$ cat config.mk
export PLATFORM = ihp-sg13g2
export DESIGN_NAME = zb_delay_line
export DESIGN_NICKNAME = d
export VERILOG_FILES = /design/src/rtl/zb_dl_pkg.sv /design/src/rtl/zb_dl_stage.sv /design/src/rtl/zb_delay_line.sv
export SDC_FILE = /design/constraint.sdc
export NUM_CORES = 1
export LEC_CHECK = 0
export BUFFER_PORTS_ARGS = -buffer_cell sg13g2_buf_2
export CAP_MARGIN = 20
export CORE_MARGIN = 24
export CORE_UTILIZATION = 50
export DETAILED_ROUTE_END_ITERATION = 10
export GPL_ROUTABILITY_DRIVEN = 0
export PLACE_DENSITY = 0.73
export SYNTH_ARGS = -nofsm -noshare
export SYNTH_HDL_FRONTEND = slang
export SYNTH_HIERARCHICAL = 1
export SYNTH_SLANG_ARGS = --single-unit
$ cat constraint.sdc
create_clock -name i_CLK -period 2.9 [get_ports i_CLK]
set_clock_uncertainty 0.15 [all_clocks]
set_input_delay 0.29 -clock i_CLK [delete_from_list [all_inputs] [get_ports i_CLK]]
set_output_delay 0.29 -clock i_CLK [all_outputs]
set_load 0.01 [all_outputs]
$ cat src/rtl/zb_dl_pkg.sv
// Shared constants and stage payload type for the ZigBee alignment delay line.
package zb_dl_pkg;

    localparam int unsigned DL_WIDTH_DEF = 8;
    localparam int unsigned DL_DEPTH_DEF = 16;

    // Default-width stage payload; wider/narrower instances re-declare it from WIDTH.
    typedef struct packed {
        logic                    valid;
        logic [DL_WIDTH_DEF-1:0] data;
    } dl_stage_t;

endpackage

$ cat src/rtl/zb_dl_stage.sv
// One {valid, data} register stage: async clear, synchronous flush, shift enable.
module zb_dl_stage
    import zb_dl_pkg::*;
#(
    parameter type stage_t = dl_stage_t
) (
    input  logic   i_CLK,
    input  logic   i_RST,
    input  logic   i_EN,
    input  logic   i_CLR,
    input  stage_t i_D,
    output stage_t o_Q
);

    // Flush outranks enable so a sample presented with i_CLR is dropped.
    always_ff @(posedge i_CLK or negedge i_RST) begin
        if (!i_RST) begin
            o_Q <= '0;
        end else if (i_CLR) begin
            o_Q <= '0;
        end else if (i_EN) begin
            o_Q <= i_D;
        end
    end

endmodule

$ cat src/rtl/zb_delay_line.sv
// Enable-controlled, flushable delay line with runtime tap select, fill count and
// out-of-range delay flag; aligns chip/symbol streams in the ZigBee datapath.
module zb_delay_line
    import zb_dl_pkg::*;
#(
    parameter int unsigned WIDTH = DL_WIDTH_DEF,
    parameter int unsigned DEPTH = DL_DEPTH_DEF,
    parameter int unsigned SELW  = $clog2(DEPTH + 1)
) (
    input  logic             i_CLK,
    input  logic             i_RST,
    input  logic             i_EN,
    input  logic             i_CLR,
    input  logic [WIDTH-1:0] i_DATA,
    input  logic             i_VALID,
    input  logic [SELW-1:0]  i_DELAY,
    output logic [WIDTH-1:0] o_DATA,
    output logic             o_VALID,
    output logic [SELW-1:0]  o_FILL,
    output logic             o_DLY_ERR
);

    typedef struct packed {
        logic             valid;
        logic [WIDTH-1:0] data;
    } stage_t;

    // Index 0 is the live input, so a delay of 0 selects the bypass directly.
    stage_t          stg [DEPTH+1];
    stage_t          tap;
    logic            dly_over;
    logic [SELW-1:0] fill;
    logic            dly_err;

    assign stg[0] = '{valid: i_VALID, data: i_DATA};

    for (genvar k = 1; k <= DEPTH; k++) begin : g_stage
        zb_dl_stage #(
            .stage_t(stage_t)
        ) u_stage (
            .i_CLK(i_CLK),
            .i_RST(i_RST),
            .i_EN (i_EN),
            .i_CLR(i_CLR),
            .i_D  (stg[k-1]),
            .o_Q  (stg[k])
        );
    end

    assign dly_over = i_DELAY > SELW'(DEPTH);

    // Out-of-range requests clamp to the last stage.
    always_comb begin
        tap = stg[DEPTH];
        if (!dly_over) begin
            tap = stg[i_DELAY];
        end
    end

    always_comb begin
        fill = '0;
        for (int unsigned k = 1; k <= DEPTH; k++) begin
            fill = fill + SELW'(stg[k].valid);
        end
    end

    // Not sticky: reflects only the request seen at the most recent edge.
    always_ff @(posedge i_CLK or negedge i_RST) begin
        if (!i_RST) begin
            dly_err <= 1'b0;
        end else begin
            dly_err <= dly_over;
        end
    end

    assign o_VALID   = tap.valid;
    assign o_DATA    = tap.valid ? tap.data : '0;
    assign o_FILL    = fill;
    assign o_DLY_ERR = dly_err;

endmodule

# Word level (Yosys, flattened, before mapping)
# Index checks and enable logic that the tools add are counted.
[totals]
output_inout_bits = 15
word_cells = 89
inputBits = 18
reg_bits = 145
[op_classes]
n_bitwise = 1
n_reduce_logical = 1
mux = 37
order_cmp = 2
add_sub_neg = 15
[op_table]
columns = ["operator", "n"]
rows = [
  ["9-bit 2-to-1 mux", 35],
  ["5-bit by 1-bit adder with 5-bit output", 11],
  ["9-bit binary-select mux with 5-bit select", 1],
  ["8-bit 2-to-1 mux", 1],
  ["6-bit >= comparator (second input constant)", 1],
  ["5-bit inverter with 6-bit output", 1],
  ["4-bit by 1-bit adder with 5-bit output", 1],
  ["5-bit > comparator (second input constant)", 1],
  ["3-bit by 1-bit adder with 4-bit output", 1],
  ["2-bit by 1-bit adder with 3-bit output", 1],
  ["1-bit by 1-bit adder with 2-bit output", 1],
  ["2-bit nonzero test", 1],
]

# Logic depth before layout (Yosys ltp)
[logic_depth]
depth_word = 15
mapped_depth = 11
depth_no_buf = 9

# Modules after synthesis
# The synthesis kept the hierarchy.
[by_module_without_submodules]
columns = ["mod", "instances", "area_per_inst_um2", "cells_per_inst", "seq_area_each_um2"]
rows = [
  ["zb_dl_stage", 16, 698.5, 37, 440.9],
  ["zb_delay_line", 1, 3367.3, 233, 49.0],
]

# Worst setup path after synthesis
# Ideal clock, no wire load.
[synth_timing]
path_type = "input-to-output"
from = "input port i_DELAY[0]"
to = "output port o_DATA[0]"
arrival_ns = 1.476
required_time_ns = 2.460
n_path_buf = 2
slack_ns = 0.984
cell_stages = 7
cell_sequence = "buf_2 > buf_1 > mux4_1 > mux4_1 > nor2b_1 > a21oi_1 > nor2_1"
[synth_via]
elab_chain_len = 6
word_cells_on_any_way = 7
classes_between = "order compare (1); mux (5); bitwise (1)"
[synth_lines]
columns = ["item", "line", "rtl"]
rows = [
  ["from (decl)", "zb_delay_line.sv:16", "input logic [SELW-1:0] i_DELAY,"],
  ["5-bit inverter with 6-bit output (not written as such)", "zb_delay_line.sv:56", "tap = stg[i_DELAY];"],
  ["9-bit binary-select mux with 5-bit select", "zb_delay_line.sv:56", ""],
  ["9-bit 2-to-1 mux (not written as such) (2 in a row)", "zb_delay_line.sv:56", ""],
  ["9-bit 2-to-1 mux (*)", "zb_delay_line.sv:55", "if (!dly_over) begin"],
  ["8-bit 2-to-1 mux (*)", "zb_delay_line.sv:77", "assign o_DATA = tap.valid ? tap.data : '0;"],
  ["to (decl)", "zb_delay_line.sv:17", "output logic [WIDTH-1:0] o_DATA,"],
]
# Every way passes the cells marked *; elsewhere a longest branch is shown, timed or not. The select of a mux whose other input is x is not followed.

# Final worst setup path
[layout_timing]
from = "register g_stage[15].u_stage/o_Q[8] in the netlist's numbering"
to = "output port o_FILL[3]"
[layout_via]
elab_chain_len = 2
[layout_lines]
columns = ["item", "line", "rtl"]
rows = [
  ["from (decl)", "zb_dl_stage.sv:12", "output stage_t o_Q"],
  ["from (signal assigned)", "zb_dl_stage.sv:22", "o_Q <= i_D;"],
  ["5-bit by 1-bit adder with 5-bit output (2 in a row)", "zb_delay_line.sv:63", "fill = fill + SELW'(stg[k].valid);"],
  ["to (decl)", "zb_delay_line.sv:19", "output logic [SELW-1:0] o_FILL,"],
]
# No other way between the ends.

==> flow_metrics.tcl <==
set metrics [dict create \
    ys_seq_area_frac 0.488 \
    holdCritPathClass "in2async" \
    p_int_w 0.00451 \
    clk_pin_slew_worst_paths_ns 0.02 \
    htreeDepth 5 \
    drtIter0Drc 308 \
    clk_latency_ns 0.37 \
    ctsHoldBuffers 9 \
    maxCapViolCount 0 \
    end_kind "output port" \
    n_tap_cell 0 \
    cts-resized-gates 0 \
    wirelength_um 25700 \
    num_vias 6414 \
    comb_power_share 0.050 \
    antenna_found_initial 0 \
    synth-simple-area-share 0.212 \
    synth_area_um2 14500 \
    io-pin-count 33 \
    power_w 0.00536 \
    cp-start-kind "register" \
    rows 44 \
    clkPwrFrac 0.440 \
    numPortBuffers 32 \
    grt.total_usage 0.0726 \
    grt_pass1_wl_um 41400 \
    crit_fanout 8 \
    start_util 0.513 \
    fmax_mhz 397 \
    synth_compound_area_frac 0.137 \
    final_hold_viol_count 0 \
    r2r_slack_ns 2.09 \
    cts_root_buf "buf_8" \
    finalInstanceArea_um2 16900 \
    ant_nets 0 \
    drive_gt1_frac 0.0986 \
    final_cells 1014 \
    synth_mux_area_frac 0.108 \
    syn_avg_cell_area_um2 17.6 \
    p_sw_frac 0.159 \
    fin_crit_ns 2.52 \
    ys_warn_count 19 \
    p_switching_w 0.000850 \
    fp.dieH_um 219 \
    crit_type "reg2out" \
    required_ns 2.46 \
    post_drt_via_cell_ratio 6.33 \
    firstDrtPassIters 4 \
    drv_fanout 1 \
    synth_top_area_cell "dfrbpq_1" \
    dpl.hpwl_um 18600 \
    grt_overflow 0 \
    antenna_cells 0 \
    numCtsBuffers 49 \
    tns_ns 0 \
    synthesis.nets 843 \
    synth-seq-cells 145 \
    p_leak_nw 808 \
    setup_viol_count_final 0 \
    rsz0062_at_grt "false" \
    synth_comb_area_leader "simple AND/OR/NAND/NOR gates" \
    drc_errors 0 \
    synthToLayoutAreaGrowth_pct 16.3 \
    maxSlewViolCount 0 \
    wl_per_cell_um 25.3 \
    postSynthCellCount 825 \
    violations "max-fanout violations" \
    clock_sinks 145 \
    core_area_um2 28300 \
    die_x_um 219 \
    cts_setup_buffers 0 \
    finalCritPeriodShare 0.869 \
    cts_tree "built" \
    status "finished with violations" \
    yosys-top-cells-area "dfrbpq_1, a21oi_1, nand2b_1, mux4_1, nand2_1" \
    grt_max_degree 17 \
    seqPwrFrac 0.510 \
    peakVddDrop_mv 3.36 \
    postPlaceCellArea_um2 15200 \
    dp_cells 941 \
    power.density_nw_per_um2 317 \
    synth_top_area_frac 0.488 \
    relSlewSlack 0.850 \
    grt_pass1_vias 6541 \
    synth_xor_area_frac 0.0180 \
    final_nets 1019 \
    dieArea_um2 47800 \
    worst_pin_slew_ns 0.377 \
    yosysUniqueCellTypes 27 \
    cts_buffer_depth 3 \
    arrival_ns 2.08 \
]
## per-stage QoR
| stage | setup slack, ns | hold WS (ns) | utilization |
|---|---|---|---|
| 2_1_floorplan | 0.984 | 0.126 | - |
| 3_3_place_gp | 0.736 | 0.141 | 0.535 |
| 3_5_place_dp | 0.696 | 0.147 | 0.535 |
| 4_1_cts | 0.342 | 0.0207 | 0.597 |
| 5_1_grt | 0.119 | 0.0141 | 0.597 |
| 6_report | 0.379 | 0.0309 | 0.597 |
## state kept, by name, indices dropped and copies added, names as in the netlist
signal and cells:
g_stage.u_stage/o_Q 144, o_DLY_ERR 1
## Yosys cell counts, drive strengths merged
cell type / n
nand2b: 156
and4: 1
or2: 3
a221oi: 2
nor2: 26
buf: 33
mux2: 9
nor3: 3
xnor2: 18
inv: 4
a21oi: 176
or3: 1
dfrbpq: 145
nor2b: 4
mux4: 37
nand3: 8
and2: 3
nand2: 166
nor4: 1
a21o: 9
nand4: 4
a22oi: 5
o21ai: 11
## power groups by stage
| stage | clock network, W | logic, W | registers [W] |
|---|---|---|---|
| 5_1_grt | 0.00249 | 0.000290 | 0.00273 |
| 3_3_place_gp | 0 | 0.000257 | 0.00275 |
| 3_5_place_dp | 0 | 0.000260 | 0.00275 |
| 4_1_cts | 0.00238 | 0.000270 | 0.00273 |
| 2_1_floorplan | 0 | 0.000165 | 0.00275 |
| 6_report | 0.00236 | 0.000268 | 0.00273 |
## cells by family after synthesis
logic type	after synthesis
DFF	145
and+or+nand+nor	376
xor gates and xnor gates	18
muxes	46
AOI/OAI and AO/OA	203
buffers and inverters	37
## cells in the final DEF (no fill, tap or decap), types with 5 or more instances in the layout
cell type      Yosys  layout
a21o_1             9       9
a21oi_1          159     159
a21oi_2           17      17
a22oi_1            5       5
buf_1             12     116
buf_16             0      16
buf_2              5      33
buf_8             16      33
dfrbpq_1         145     145
dlygate4sd3_1      0       9
inv_1              4      19
mux2_1             9       9
mux4_1            37      37
nand2_1          166     166
nand2b_1         156     156
nand3_1            8       8
nor2_1            26      26
o21ai_1           11      11
xnor2_1           18      18
## area by class of cell
cell class | instances | area (um2)
fillers | 1469 | 11400
flip-flops and latches | 145 | 7100
multi-input cells | 643 | 6910
clock buffers | 49 | 1500
repair buffers | 158 | 1290
clock inverters | 15 | 81.6
inverters | 4 | 21.8
## final timing paths
| path | start | depth (start not counted) | end |
|---|---|---|---|
| worst max-delay path | g_stage[15].u_stage/o_Q[8] | 11 | o_FILL[3] |
| worst min-delay path | i_RST | 1 | g_stage[1].u_stage/o_Q[4] |
| worst max register to register | g_stage[2].u_stage/o_Q[8] | 3 | g_stage[2].u_stage/o_Q[8] |
| worst min register to register | g_stage[2].u_stage/o_Q[5] | 2 | g_stage[3].u_stage/o_Q[5] |
| max in group asynchronous | i_RST | 4 | g_stage[16].u_stage/o_Q[7] |
| min in group i_CLK | i_DELAY[4] | 2 | o_DLY_ERR |
## worst max-delay path, stage by stage, from the launching register on
cell and delay (ns):
dfrbpq_1 0.23, buf_1 0.18, nand2b_1 0.11, a21o_1 0.12, nand3_1 0.15, nand3_1 0.14
nand4_1 0.29, nor3_2 0.14, o21ai_1 0.09, a22oi_1 0.08, nor2b_1 0.11, buf_2 0.09
## metal layers
metal,GRT usage,wire [um],up-vias
Metal3,0.123,11900,96
Metal4,0.00128,671,2
Metal5,0,35,-
Metal2,0.172,13000,2942
Metal1,-,-,3374
(Power assumes the default switching activity.)
